### src/rtl/multicycle_ctrl_fsm_pkg.sv
// rtl/multicycle_ctrl_fsm_pkg.sv - shared encodings for the multi-cycle RV32I control FSM
// Opcodes, ALU/mux select encodings, state encoding and the control word layout.
package multicycle_ctrl_fsm_pkg;

  localparam logic [6:0] OP_LOAD   = 7'b0000011;
  localparam logic [6:0] OP_STORE  = 7'b0100011;
  localparam logic [6:0] OP_RTYPE  = 7'b0110011;
  localparam logic [6:0] OP_ITYPE  = 7'b0010011;
  localparam logic [6:0] OP_BRANCH = 7'b1100011;
  localparam logic [6:0] OP_JAL    = 7'b1101111;
  localparam logic [6:0] OP_JALR   = 7'b1100111;
  localparam logic [6:0] OP_LUI    = 7'b0110111;
  localparam logic [6:0] OP_AUIPC  = 7'b0010111;
  localparam logic [6:0] OP_SYSTEM = 7'b1110011;

  localparam logic [1:0] ALUOP_ADD   = 2'b00;
  localparam logic [1:0] ALUOP_SUB   = 2'b01;
  localparam logic [1:0] ALUOP_RTYPE = 2'b10;
  localparam logic [1:0] ALUOP_ITYPE = 2'b11;

  localparam logic [1:0] ALU_SRC_A_PC    = 2'b00;
  localparam logic [1:0] ALU_SRC_A_OLDPC = 2'b01;
  localparam logic [1:0] ALU_SRC_A_RS1   = 2'b10;
  localparam logic [1:0] ALU_SRC_A_ZERO  = 2'b11;

  localparam logic [1:0] ALU_SRC_B_RS2  = 2'b00;
  localparam logic [1:0] ALU_SRC_B_IMM  = 2'b01;
  localparam logic [1:0] ALU_SRC_B_FOUR = 2'b10;

  localparam logic [1:0] RESULT_SRC_ALUOUT  = 2'b00;
  localparam logic [1:0] RESULT_SRC_MEMDATA = 2'b01;
  localparam logic [1:0] RESULT_SRC_ALU     = 2'b10;

  localparam int STATE_ENC_W = 4;

  typedef enum logic [STATE_ENC_W-1:0] {
    ST_FETCH   = 4'd0,
    ST_DECODE  = 4'd1,
    ST_MEMADR  = 4'd2,
    ST_MEMRD   = 4'd3,
    ST_LOADWB  = 4'd4,
    ST_MEMWR   = 4'd5,
    ST_EXEC_R  = 4'd6,
    ST_EXEC_I  = 4'd7,
    ST_ALUWB   = 4'd8,
    ST_BRANCH  = 4'd9,
    ST_JAL     = 4'd10,
    ST_JALR    = 4'd11,
    ST_JALR_WB = 4'd12,
    ST_LUI     = 4'd13,
    ST_AUIPC   = 4'd14,
    ST_HALT    = 4'd15
  } state_t;

  typedef struct packed {
    logic       pc_write;
    logic       pc_write_br;
    logic       ir_write;
    logic       mem_read;
    logic       mem_write;
    logic       addr_src;
    logic       reg_write;
    logic [1:0] alu_src_a;
    logic [1:0] alu_src_b;
    logic [1:0] alu_op;
    logic [1:0] result_src;
  } ctrl_word_t;

  // States that talk to memory and therefore may have to wait for mem_ready.
  function automatic logic is_mem_state(state_t s);
    return (s == ST_FETCH) || (s == ST_MEMRD) || (s == ST_MEMWR);
  endfunction

endpackage

### src/rtl/multicycle_ctrl_fsm_ctrl_out_decode.sv
// rtl/multicycle_ctrl_fsm_ctrl_out_decode.sv - state to control-word ROM
// Purely combinational; anything not listed for a state stays 0 / select 00.
module multicycle_ctrl_fsm_ctrl_out_decode
  import multicycle_ctrl_fsm_pkg::*;
(
  input  state_t     state,
  output ctrl_word_t ctrl
);

  always_comb begin
    ctrl = '0;
    case (state)
      ST_FETCH: begin
        ctrl.mem_read  = 1'b1;
        ctrl.ir_write  = 1'b1;
        ctrl.pc_write  = 1'b1;
        ctrl.alu_src_a = ALU_SRC_A_PC;
        ctrl.alu_src_b = ALU_SRC_B_FOUR;
        ctrl.alu_op    = ALUOP_ADD;
      end
      // Branch/JAL target is parked in the ALU result register here.
      ST_DECODE: begin
        ctrl.alu_src_a = ALU_SRC_A_OLDPC;
        ctrl.alu_src_b = ALU_SRC_B_IMM;
        ctrl.alu_op    = ALUOP_ADD;
      end
      ST_MEMADR: begin
        ctrl.alu_src_a = ALU_SRC_A_RS1;
        ctrl.alu_src_b = ALU_SRC_B_IMM;
        ctrl.alu_op    = ALUOP_ADD;
      end
      ST_MEMRD: begin
        ctrl.mem_read = 1'b1;
        ctrl.addr_src = 1'b1;
      end
      ST_LOADWB: begin
        ctrl.result_src = RESULT_SRC_MEMDATA;
        ctrl.reg_write  = 1'b1;
      end
      ST_MEMWR: begin
        ctrl.mem_write = 1'b1;
        ctrl.addr_src  = 1'b1;
      end
      ST_EXEC_R: begin
        ctrl.alu_src_a = ALU_SRC_A_RS1;
        ctrl.alu_src_b = ALU_SRC_B_RS2;
        ctrl.alu_op    = ALUOP_RTYPE;
      end
      ST_EXEC_I: begin
        ctrl.alu_src_a = ALU_SRC_A_RS1;
        ctrl.alu_src_b = ALU_SRC_B_IMM;
        ctrl.alu_op    = ALUOP_ITYPE;
      end
      ST_ALUWB: begin
        ctrl.result_src = RESULT_SRC_ALUOUT;
        ctrl.reg_write  = 1'b1;
      end
      ST_BRANCH: begin
        ctrl.alu_src_a   = ALU_SRC_A_RS1;
        ctrl.alu_src_b   = ALU_SRC_B_RS2;
        ctrl.alu_op      = ALUOP_SUB;
        ctrl.pc_write_br = 1'b1;
        ctrl.result_src  = RESULT_SRC_ALUOUT;
      end
      // Link value comes straight off the ALU while the PC loads the parked target.
      ST_JAL, ST_JALR_WB: begin
        ctrl.alu_src_a  = ALU_SRC_A_OLDPC;
        ctrl.alu_src_b  = ALU_SRC_B_FOUR;
        ctrl.alu_op     = ALUOP_ADD;
        ctrl.result_src = RESULT_SRC_ALU;
        ctrl.reg_write  = 1'b1;
        ctrl.pc_write   = 1'b1;
      end
      ST_JALR: begin
        ctrl.alu_src_a = ALU_SRC_A_RS1;
        ctrl.alu_src_b = ALU_SRC_B_IMM;
        ctrl.alu_op    = ALUOP_ADD;
      end
      ST_LUI: begin
        ctrl.alu_src_a = ALU_SRC_A_ZERO;
        ctrl.alu_src_b = ALU_SRC_B_IMM;
        ctrl.alu_op    = ALUOP_ADD;
      end
      ST_AUIPC: begin
        ctrl.alu_src_a = ALU_SRC_A_OLDPC;
        ctrl.alu_src_b = ALU_SRC_B_IMM;
        ctrl.alu_op    = ALUOP_ADD;
      end
      default: ctrl = '0;
    endcase
  end

endmodule

### src/rtl/multicycle_ctrl_fsm.sv
// rtl/multicycle_ctrl_fsm.sv - main control FSM of the multi-cycle RV32I core
// Define MULTICYCLE_MEM_WAIT_EN to make FETCH/MEMRD/MEMWR wait on mem_ready.
module multicycle_ctrl_fsm
  import multicycle_ctrl_fsm_pkg::*;
#(
  parameter int STATE_W         = 4,
  parameter bit HALT_ON_ILLEGAL = 1'b1
) (
  input  logic               clk,
  input  logic               rst,
  input  logic [6:0]         opcode,
  input  logic               mem_ready,
  output logic               pc_write,
  output logic               pc_write_br,
  output logic               ir_write,
  output logic               mem_read,
  output logic               mem_write,
  output logic               addr_src,
  output logic               reg_write,
  output logic [1:0]         alu_src_a,
  output logic [1:0]         alu_src_b,
  output logic [1:0]         alu_op,
  output logic [1:0]         result_src,
  output logic               illegal,
  output logic               halted,
  output logic [STATE_W-1:0] state
);

  state_t     state_q;
  logic       illegal_q;
  logic       stall;
  ctrl_word_t rom_word;
  ctrl_word_t ctrl;

`ifdef MULTICYCLE_MEM_WAIT_EN
  assign stall = is_mem_state(state_q) && !mem_ready;
`else
  logic unused_mem_ready;
  assign unused_mem_ready = mem_ready;
  assign stall            = 1'b0;
`endif

  always_ff @(posedge clk) begin
    if (rst) begin
      state_q   <= ST_FETCH;
      illegal_q <= 1'b0;
    end else if (!stall) begin
      case (state_q)
        ST_FETCH:  state_q <= ST_DECODE;
        ST_DECODE: begin
          case (opcode)
            OP_LOAD, OP_STORE: state_q <= ST_MEMADR;
            OP_RTYPE:          state_q <= ST_EXEC_R;
            OP_ITYPE:          state_q <= ST_EXEC_I;
            OP_BRANCH:         state_q <= ST_BRANCH;
            OP_JAL:            state_q <= ST_JAL;
            OP_JALR:           state_q <= ST_JALR;
            OP_LUI:            state_q <= ST_LUI;
            OP_AUIPC:          state_q <= ST_AUIPC;
            OP_SYSTEM:         state_q <= ST_HALT;
            default: begin
              illegal_q <= 1'b1;
              state_q   <= HALT_ON_ILLEGAL ? ST_HALT : ST_FETCH;
            end
          endcase
        end
        ST_MEMADR:  state_q <= (opcode == OP_LOAD) ? ST_MEMRD : ST_MEMWR;
        ST_MEMRD:   state_q <= ST_LOADWB;
        ST_LOADWB:  state_q <= ST_FETCH;
        ST_MEMWR:   state_q <= ST_FETCH;
        ST_EXEC_R:  state_q <= ST_ALUWB;
        ST_EXEC_I:  state_q <= ST_ALUWB;
        ST_ALUWB:   state_q <= ST_FETCH;
        ST_BRANCH:  state_q <= ST_FETCH;
        ST_JAL:     state_q <= ST_FETCH;
        ST_JALR:    state_q <= ST_JALR_WB;
        ST_JALR_WB: state_q <= ST_FETCH;
        ST_LUI:     state_q <= ST_ALUWB;
        ST_AUIPC:   state_q <= ST_ALUWB;
        ST_HALT:    state_q <= ST_HALT;
        default:    state_q <= ST_FETCH;
      endcase
    end
  end

  multicycle_ctrl_fsm_ctrl_out_decode u_ctrl_out_decode (
    .state (state_q),
    .ctrl  (rom_word)
  );

  // Reset silences the datapath in the same cycle so an abandoned instruction
  // cannot leak a write; a stalled fetch must not bump PC/IR until accepted.
  always_comb begin
    ctrl = rom_word;
`ifdef MULTICYCLE_MEM_WAIT_EN
    if ((state_q == ST_FETCH) && !mem_ready) begin
      ctrl.ir_write = 1'b0;
      ctrl.pc_write = 1'b0;
    end
`endif
    if (rst) begin
      ctrl = '0;
    end
  end

  assign pc_write    = ctrl.pc_write;
  assign pc_write_br = ctrl.pc_write_br;
  assign ir_write    = ctrl.ir_write;
  assign mem_read    = ctrl.mem_read;
  assign mem_write   = ctrl.mem_write;
  assign addr_src    = ctrl.addr_src;
  assign reg_write   = ctrl.reg_write;
  assign alu_src_a   = ctrl.alu_src_a;
  assign alu_src_b   = ctrl.alu_src_b;
  assign alu_op      = ctrl.alu_op;
  assign result_src  = ctrl.result_src;
  assign illegal     = illegal_q;
  assign halted      = (state_q == ST_HALT) && !rst;
  assign state       = STATE_W'(state_q);

endmodule
### config.mk
export PLATFORM = asap7
export DESIGN_NAME = multicycle_ctrl_fsm
export DESIGN_NICKNAME = d
export VERILOG_FILES = /design/src/rtl/multicycle_ctrl_fsm_pkg.sv /design/src/rtl/multicycle_ctrl_fsm_ctrl_out_decode.sv /design/src/rtl/multicycle_ctrl_fsm.sv
export SDC_FILE = /design/constraint.sdc
export NUM_CORES = 1
export LEC_CHECK = 0
export BUFFER_PORTS_ARGS = -buffer_cell BUFx2_ASAP7_75t_R
export CORE_MARGIN = 1
export CORE_UTILIZATION = 51
export CORNER = WC
export DETAILED_ROUTE_END_ITERATION = 16
export PLACE_DENSITY_LB_ADDON = 0.2
export SYNTH_ARGS = -nofsm -noshare
export SYNTH_HDL_FRONTEND = slang
export SYNTH_SLANG_ARGS = --single-unit
### constraint.sdc
# times in ps, capacitances in fF
create_clock -name clk -period 430 [get_ports clk]
set_input_delay 0 -clock clk [delete_from_list [all_inputs] [get_ports clk]]
set_output_delay 0 -clock clk [all_outputs]
set_load 5 [all_outputs]
==> impl_metrics.py, run 1 <==
metrics = {
    "placed_design": {
        "placed_area_um2": 13.87,
        "dp_hpwl_um": 194.4,
        "numPortBuffers": 29,
        "dp.cells": 158,
        "routabilityCongestion": 0.4766,
    },
    "worst_hold_path": {
        "hp-start": "rst",
        "hold_depth": 3,
        "min_to": "state[0]",
        "hp-class": "input port to flop",
    },
    "worst_setup_path": {
        "critPathKind": "flop to output port",
        "crit_path_start_kind": "flop",
        "r2r_start": "state[2]",
        "rrSetupSlack_ps": 64,
        "crit_path_max_fanout": 10,
        "setup.worst_path.end_class": "output port",
        "path_cells": "BUFx2 > INVx1 > AND3x1 > AO21x1 > AND2x2 > BUFx2",
        "worstRegToRegCells": 5,
        "crit_required_ps": 430,
        "rr_endpoint": "state[0]",
        "slowest_stage": "DFFHQNx1",
        "crit_top_cell": "BUFx2",
        "critPathArrivalTime_ps": 410,
        "cpPeakStageDelay_ps": 115,
    },
    "clock_network": {
        "clkSinkCount": 5,
        "cts_max_path_buffers": 2,
        "clk_latency_ps": 52,
        "holdBufCountCts": 0,
        "postCtsSetupBuffers": 0,
        "cts_root_buf": "BUFx2",
        "ctsResizeCount": 0,
        "htreeDepth": 1,
        "cts_inserted_buffers": 3,
        "clkTransAtPathRegs_ps": 20,
        "cts_tree": "done",
    },
    "cells_and_area": {
        "final_nets": 139,
        "finalInstanceArea_um2": 14.16,
        "layout_common_cells": "BUFx2 (35), NOR2x1 (9), OR3x1 (6), OA21x2 (6)",
        "num-fill-cells": 151,
        "antenna_cells": 0,
        "area_delta_synth_final_pct": 17.70,
        "instances_no_fill": 162,
        "mostFrequentLayoutCell": "BUFx2",
        "drive_above_1_share_pct": 58.59,
    },
    "floorplan": {
        "die_h_um": 6.856,
        "die_width_um": 6.856,
        "die_area_um2": 47.00,
        "ios": 31,
        "initial_core_util_pct": 54.52,
        "coreArea_um2": 22.06,
        "num_rows": 17,
    },
    "power": {
        "peakVddDrop_uv": 3738,
        "pwr-share-clk_pct": 7.7,
        "leakage_nw": 180.2,
        "powerDensity_mw_per_mm2": 10860,
        "switchingPower_w": 0.00007618,
        "comb_power_share_pct": 75.4,
        "power.internal_w": 0.00007735,
        "p_sw_share_pct": 49.56,
        "seqPwrFrac_pct": 16.9,
    },
    "drt": {
        "post_drt_wl_per_cell_um": 1.519,
        "drt-pass1-iter-count": 2,
        "ant_nets": 0,
        "wl_um": 246,
        "drcViolationCount": 0,
        "drt_first_iter_violations": 24,
        "num_vias": 1057,
        "via_per_inst": 6.525,
    },
    "sta": {
        "hold_viol": 0,
        "grt_setup_unrepaired": "no",
        "min_period_over_period_pct": 95.46,
        "setup_viol": 0,
        "max_freq_ghz": 2.436,
        "fin_worst_skew_ps": 2.842,
        "relSlewSlack_pct": 68.99,
        "slew_viol_final": 0,
        "finalCriticalPeriod_ps": 410.5,
        "tightest_slew_ps": 99.24,
        "setup_tns_ps": 0,
    },
    "yosys": {
        "netlist_area_um2": 12.03,
        "syn_nets": 116,
        "ys_warn_count": 1,
        "syn-instance-count": 106,
        "synth-seq-area-share_pct": 12.12,
        "avgSynthCellArea_um2": 0.1135,
        "synth_seq_cells": 5,
        "synth.distinct_cells": 37,
    },
    "grt": {
        "grt_pass1_wl_um": 409,
        "grt_start_max_net_pins": 17,
        "gr-total-overflow": 0,
        "grt_pass1_vias": 957,
        "grt_usage_pct": 6.420,
    },
    "flow_run": {
        "cap_violations": 0,
    },
    "outcome": {
        "status": "completed",
    },
}
power groups by stage:
stage	sequential (W)	clock [W]	combinational [W]
6_report	0.0000260	0.0000118	0.000116
5_1_grt	0.0000266	0.0000124	0.000120
4_1_cts	0.0000261	0.0000118	0.000116
3_5_place_dp	0.0000264	0	0.000116
3_3_place_gp	0.0000262	0	0.000115
2_1_floorplan	0.0000226	0	0.000106
cell usage after synthesis:
| cell type | number | share of area, % |
|---|---|---|
| NOR2x1 | 9 | 6.5 |
| BUFx2 | 7 | 4.2 |
| OA21x2 | 6 | 5.1 |
| OR3x1 | 6 | 4.4 |
| AND2x2 | 5 | 3.6 |
| AND4x1 | 5 | 4.2 |
| DFFHQNx1 | 5 | 12 |
| INVx1 | 5 | 1.8 |
| OR2x2 | 5 | 3.6 |
| AND3x1 | 4 | 2.9 |
| AO21x1 | 4 | 2.9 |
| NAND2x1 | 4 | 2.9 |
| AO211x2 | 3 | 5.8 |
| BUFx6f | 3 | 3.6 |
| OA211x2 | 3 | 2.9 |
| OR4x2 | 3 | 2.9 |
| OR5x2 | 3 | 3.3 |
| AOI21x1 | 2 | 1.9 |
| BUFx3 | 2 | 1.5 |
| BUFx4f | 2 | 1.9 |
| INVx2 | 2 | 0.97 |
| OR4x1 | 2 | 1.7 |
| XOR2x2 | 2 | 2.7 |
| AND4x2 | 1 | 0.97 |
| AND5x1 | 1 | 0.97 |
| AO221x1 | 1 | 1.2 |
| AO222x2 | 1 | 1.5 |
| AO22x1 | 1 | 1.1 |
| AO32x1 | 1 | 0.97 |
| AOI211x1 | 1 | 1.5 |
| BUFx12f | 1 | 2.2 |
| INVx3 | 1 | 0.61 |
| INVx4 | 1 | 0.73 |
| NAND2x2 | 1 | 1.2 |
| OAI21x1 | 1 | 0.97 |
| OAI22x1 | 1 | 1.2 |
| XNOR2x2 | 1 | 1.3 |
cells by family after synthesis:
| kind of cell | share of synthesized area, % |
|---|---|
| simple gates | 39.27 |
| compound gates | 27.03 |
| buf+inv | 17.58 |
| flops | 12.12 |
| xor+xnor | 4.000 |
state kept, by name, summed over array words and instances, names as in the netlist:
| name | count |
|---|---|
| illegal | 1 |
| state | 4 |
layout make-up:
type                    count  area [µm²]  area share (%)
flip-flops and latches      5       1.458           10.30
inverters                   9      0.4957           3.502
clock buffers               4      0.2916           2.060
multi-input cells          77       8.456           59.73
well taps                  34      0.9914           7.003
repair buffers             33       2.464           17.40
through the flow:
step	total power, W	util [%]	hold WS (ps)	worst slack [ps]
3_5_place_dp	0.0001424	62.86	79.79	61.92
3_3_place_gp	0.0001415	62.86	78.68	65.00
6_report	0.0001537	64.18	21.50	19.51
4_1_cts	0.0001543	64.18	21.98	20.28
2_1_floorplan	0.0001289	-	57.30	39.65
5_1_grt	0.0001591	64.18	22.15	2.595
how the worst max path moves through the flow:
stage | from | endpoint | slack (ps) | depth (start not counted)
2_1_floorplan | state[2] | alu_src_b[1] | 40 | 5
3_3_place_gp | state[2] | state[0] | 65 | 5
3_5_place_dp | state[2] | state[0] | 62 | 5
4_1_cts | state[3] | alu_op[0] | 20 | 6
5_1_grt | state[3] | alu_op[0] | 3 | 6
6_report | state[3] | alu_op[0] | 20 | 6
critical path: cells and delay by family, from the launching register on:
| family | cells | cell delay, ps |
|---|---|---|
| buffers and inverters | 3 | 143 |
| AOI/OAI and AO/OA | 1 | 34 |
| DFF | 1 | 115 |
| and+or+nand+nor | 2 | 65 |
metal layers:
layer / track usage (%) / wire length (µm) / vias to the layer above / share of wire (%)
M2: 14.06 / 89 / 540 / 36
M4: 2.230 / 22 / 23 / 8.9
M3: 11.07 / 115 / 72 / 47
M6: 0 / 0 / 0 / 0
M7: 0 / 0 / - / 0
M5: 4.378 / 19 / 0 / 7.7
M1: - / - / 422 / -
Note: power is estimated with default switching activity, not from simulation.
==> run 2: changes to the inputs <==
--- a/config.mk
+++ b/config.mk
@@ -5,7 +5,8 @@
 export SDC_FILE = /design/constraint.sdc
 export NUM_CORES = 1
 export LEC_CHECK = 0
-export BUFFER_PORTS_ARGS = -buffer_cell BUFx2_ASAP7_75t_R
+export BUFFER_PORTS_ARGS = -buffer_cell BUFx4_ASAP7_75t_R
+export CAP_MARGIN = 20
 export CORE_MARGIN = 1
 export CORE_UTILIZATION = 51
 export CORNER = WC
==> impl_metrics.py, run 2 (same netlist as run 1, synthesis figures left out) <==
metrics = {
    "outcome": {
        "status": "completed",
    },
    "cells_and_area": {
        "finalInstanceArea_um2": 15.09,
        "instances_no_fill": 164,
        "drive_above_1_share_pct": 59.23,
        "num-fill-cells": 127,
        "final_nets": 141,
        "largest_reg_flops": 4,
        "antenna_cells": 0,
        "layout_common_cells": "BUFx4 (29), BUFx2 (10), NOR2x1 (9), OR3x1 (6), OA21x2 (6)",
        "area_delta_synth_final_pct": 25.46,
        "multi_input_area_um2": 8.456,
        "register_area_um2": 1.458,
        "mostFrequentLayoutCell": "BUFx4",
    },
    "power": {
        "comb_power_share_pct": 78.4,
        "power.internal_w": 0.00008608,
        "switchingPower_w": 0.00007662,
        "leakage_nw": 219.0,
        "powerDensity_mw_per_mm2": 10800,
        "pwr-share-clk_pct": 7.3,
        "seqPwrFrac_pct": 14.3,
        "peakVddDrop_uv": 4213,
        "p_sw_share_pct": 47.03,
    },
    "floorplan": {
        "die_h_um": 6.856,
        "coreArea_um2": 22.06,
        "initial_core_util_pct": 54.52,
        "die_width_um": 6.856,
        "die_area_um2": 47.00,
        "ios": 31,
        "num_rows": 17,
    },
    "placed_design": {
        "placed_area_um2": 14.80,
        "routabilityCongestion": 0.4813,
        "numPortBuffers": 29,
        "dp.cells": 160,
        "dp_hpwl_um": 193.3,
    },
    "worst_hold_path": {
        "hp-start": "rst",
        "hp-class": "input port to flop",
    },
    "worst_setup_path": {
        "crit_path_start_kind": "flop",
        "rrSetupSlack_ps": 66,
        "path_cells": "BUFx2 > OR2x2 > AO211x2 > OA21x2 > NOR2x1 > BUFx4",
        "critPathArrivalTime_ps": 412,
        "startpoint": "state[2]",
        "crit_required_ps": 430,
        "cpPeakStageDelay_ps": 104,
        "slowest_stage": "DFFHQNx1",
        "setup.worst_path.end_class": "output port",
        "r2r_start": "state[2]",
        "crit_path_max_fanout": 9,
        "critPathKind": "flop to output port",
    },
    "sta": {
        "hold-worst-slack_ps": 14.96,
        "grt_setup_unrepaired": "no",
        "setup_viol": 0,
        "setup_tns_ps": 0,
        "min_period_over_period_pct": 95.72,
        "hold_viol": 0,
        "max_freq_ghz": 2.430,
        "tightest_slew_ps": 97.62,
        "slew_viol_final": 0,
        "fin_worst_skew_ps": 2.452,
        "relSlewSlack_pct": 69.49,
        "finalCriticalPeriod_ps": 411.6,
    },
    "drt": {
        "ant_nets": 0,
        "drt-pass1-iter-count": 2,
        "wl_um": 242,
        "route.m3.wl_um": 111,
        "m4_length_um": 27,
        "post_drt_wl_per_cell_um": 1.476,
        "via_per_inst": 6.713,
        "drcViolationCount": 0,
        "top_layer_used": "M5",
        "drt_first_iter_violations": 20,
        "wl_m2_um": 88,
        "num_vias": 1101,
    },
    "flow_run": {
        "cap_violations": 0,
    },
    "clock_network": {
        "cts_tree": "done",
        "cts_root_buf": "BUFx2",
        "htreeDepth": 1,
        "cts_inserted_buffers": 3,
        "postCtsSetupBuffers": 0,
        "clkSinkCount": 5,
        "clk_latency_ps": 53,
        "clkTransAtPathRegs_ps": 20,
        "cts_max_path_buffers": 2,
        "holdBufCountCts": 0,
        "ctsResizeCount": 0,
    },
    "grt": {
        "gr-total-overflow": 0,
        "grt_start_max_net_pins": 13,
        "grt_pass1_wl_um": 409,
        "grt_usage_pct": 6.408,
        "grt_pass1_vias": 998,
    },
}
## run 2: cell types whose count changed in the layout (fill, tap and decap cells not counted)
cell	before	now
BUFx2	35	10
BUFx3	1	0
BUFx4	0	29
BUFx5	1	0
## run 2: worst paths after layout
path,end,cells past startpoint
hold reg to reg,illegal,2
hold / removal,state[0],3
setup reg to reg,state[0],5
setup / recovery,alu_src_b[0],6
## run 2: worst max-delay path, delay by kind of cell (launching register included)
kind | cells | cell delay, ps
buffers and inverters | 2 | 113
DFF | 1 | 104
AOI/OAI and AO/OA | 2 | 75
and+or+nand+nor | 2 | 64
## run 2: final cells by class
cell class	instances	area share, %
Clock buffer	4	1.932
Inverter	9	3.285
Multi-Input combinational cell	77	56.04
Sequential cell	5	9.662
Tap cell	34	6.570
Timing Repair Buffer	35	22.51
## run 2: routing by layer
layer | vias to the layer above | track usage [%]
M7 | - | 0
M6 | 0 | 0
M5 | 0 | 3.327
M4 | 25 | 2.573
M3 | 85 | 11.26
M2 | 565 | 14.40
M1 | 426 | -
## run 2: power groups by stage
stage | Sequential [W] | Clock, W | Combinational (W)
floorplan | 0.0000226 | 0 | 0.000106
global route | 0.0000237 | 0.0000126 | 0.000132
global placement | 0.0000236 | 0 | 0.000127
finish | 0.0000233 | 0.0000119 | 0.000128
detailed placement | 0.0000237 | 0 | 0.000127
CTS | 0.0000234 | 0.0000118 | 0.000128
## run 2: per-stage QoR
step	util, %	total power (W)	setup WS, ps
floorplan	-	0.0001289	39.65
global placement	67.09	0.0001508	66.49
detailed placement	67.09	0.0001511	63.65
CTS	68.41	0.0001630	19.68
global route	68.41	0.0001683	6.906
finish	68.41	0.0001629	18.39
==> run 3: changes to the inputs <==
==> constraint.sdc (replaced) <==
# times in ps, capacitances in fF
create_clock -name clk -period 430 [get_ports clk]
set_input_delay 0 -clock clk [delete_from_list [all_inputs] [get_ports clk]]
set_output_delay 0 -clock clk [all_outputs]
set_load 2 [all_outputs]
==> impl_metrics.py, run 3 (same netlist as run 1, synthesis figures left out) <==
metrics = {
    "outcome": {
        "status": "completed",
    },
    "floorplan": {
        "coreArea_um2": 22.06,
        "die_area_um2": 47.00,
        "initial_core_util_pct": 54.52,
        "ios": 31,
        "die_width_um": 6.856,
        "die_h_um": 6.856,
        "num_rows": 17,
    },
    "cells_and_area": {
        "register_area_um2": 1.458,
        "largest_reg_flops": 4,
        "drive_above_1_share_pct": 58.59,
        "finalCoreUtilization_pct": 67.75,
        "antenna_cells": 0,
        "area_delta_synth_final_pct": 24.25,
        "num-fill-cells": 135,
        "instances_no_fill": 162,
        "multi_input_area_um2": 8.456,
        "final_nets": 139,
        "mostFrequentLayoutCell": "BUFx4",
        "layout_common_cells": "BUFx4 (29), NOR2x1 (9), BUFx2 (8), OR3x1 (6), OA21x2 (6)",
    },
    "grt": {
        "grt_pass1_vias": 1015,
        "grt_pass1_wl_um": 414,
        "grt_usage_pct": 6.573,
        "gr-total-overflow": 0,
        "grt_start_max_net_pins": 12,
    },
    "power": {
        "seqPwrFrac_pct": 18.3,
        "comb_power_share_pct": 73.6,
        "peakVddDrop_uv": 4417,
        "leakage_nw": 216.5,
        "pwr-share-clk_pct": 8.1,
        "powerDensity_mw_per_mm2": 9776,
        "power.internal_w": 0.00008484,
        "switchingPower_w": 0.00006104,
        "p_sw_share_pct": 41.78,
    },
    "clock_network": {
        "clkSinkCount": 5,
        "cts_max_path_buffers": 2,
        "clk_latency_ps": 53,
        "holdBufCountCts": 0,
        "cts_inserted_buffers": 3,
        "clkTransAtPathRegs_ps": 18,
        "cts_root_buf": "BUFx2",
        "postCtsSetupBuffers": 0,
        "htreeDepth": 1,
        "ctsResizeCount": 0,
        "cts_tree": "done",
    },
    "drt": {
        "drcViolationCount": 0,
        "wl_um": 252,
        "drt_first_iter_violations": 25,
        "num_vias": 1084,
        "post_drt_wl_per_cell_um": 1.556,
        "m4_length_um": 29,
        "via_per_inst": 6.691,
        "drt-pass1-iter-count": 2,
        "wl_m2_um": 84,
        "route.m3.wl_um": 124,
        "top_layer_used": "M5",
        "ant_nets": 0,
    },
    "placed_design": {
        "routabilityCongestion": 0.4709,
        "numPortBuffers": 29,
        "dp.cells": 158,
        "dp_hpwl_um": 199.4,
    },
    "worst_setup_path": {
        "critPathKind": "flop to output port",
        "crit_path_max_fanout": 10,
        "crit_required_ps": 430,
        "critPathArrivalTime_ps": 414,
        "crit_path_start_kind": "flop",
        "setup.worst_path.end_class": "output port",
    },
    "sta": {
        "relSlewSlack_pct": 50.53,
        "max_freq_ghz": 2.417,
        "finalCriticalPeriod_ps": 413.7,
        "setup_viol": 0,
        "fin_worst_skew_ps": 2.831,
        "min_period_over_period_pct": 96.21,
        "setup_tns_ps": 0,
        "slew_viol_final": 0,
        "hold_viol": 0,
        "tightest_slew_ps": 158.3,
        "grt_setup_unrepaired": "no",
    },
    "flow_run": {
        "cap_violations": 0,
    },
    "worst_hold_path": {
        "hp-class": "input port to flop",
    },
}
==> run 3: changes by cell type in the layout (fill, tap and decap cells not counted) <==
cell / delta
BUFx2: -2
==> run 3: cell type report <==
type / count / share of cell area, %
multi-input cells: 77 / 56.59
clock buffers: 4 / 1.951
inverters: 9 / 3.317
repair buffers: 33 / 21.76
flip-flops and latches: 5 / 9.756
well taps: 34 / 6.634
==> run 3: critical path: stages, from the launching register on <==
cell	delay, ps
DFFHQNx1	114
BUFx2	69
INVx1	35
AND3x1	37
AO21x1	35
AND2x2	29
BUFx4	40
==> run 3: path summary, 6_finish.rpt <==
path | to | start | depth (start not counted) | slack [ps]
worst max register to register | state[0] | state[2] | 5 | 55
worst min-delay path | state[0] | rst | 3 | 17
worst min register to register | illegal | illegal | 2 | 99
worst max-delay path | alu_op[0] | state[3] | 6 | 16
==> run 3: layer usage <==
layer / global-route usage, % / up-vias
M1: - / 422
M2: 13.39 / 559
M3: 12.44 / 79
M4: 3.259 / 24
M5: 3.152 / 0
M6: 0 / 0
M7: 0 / -
==> run 3: per-stage QoR <==
| stage | worst slack, ps | cell area (µm²) | total power, W | hold WS, ps |
|---|---|---|---|---|
| 2_1_floorplan | 68.49 | 12.03 | 0.0001130 | 57.30 |
| 3_3_place_gp | 61.90 | 14.65 | 0.0001334 | 73.15 |
| 3_5_place_dp | 54.36 | 14.65 | 0.0001345 | 74.61 |
| 4_1_cts | 16.62 | 14.94 | 0.0001466 | 15.48 |
| 5_1_grt | 2.161 | 14.94 | 0.0001518 | 15.30 |
| 6_report | 16.30 | 14.94 | 0.0001461 | 16.71 |
==> run 3: power groups by stage <==
stage / Sequential, W / Combinational [W] / Clock, W
global route: 0.0000273 / 0.000112 / 0.0000126
finish: 0.0000268 / 0.000108 / 0.0000118
detailed placement: 0.0000270 / 0.000107 / 0
floorplan: 0.0000226 / 0.0000904 / 0
CTS: 0.0000267 / 0.000108 / 0.0000120
global placement: 0.0000268 / 0.000107 / 0
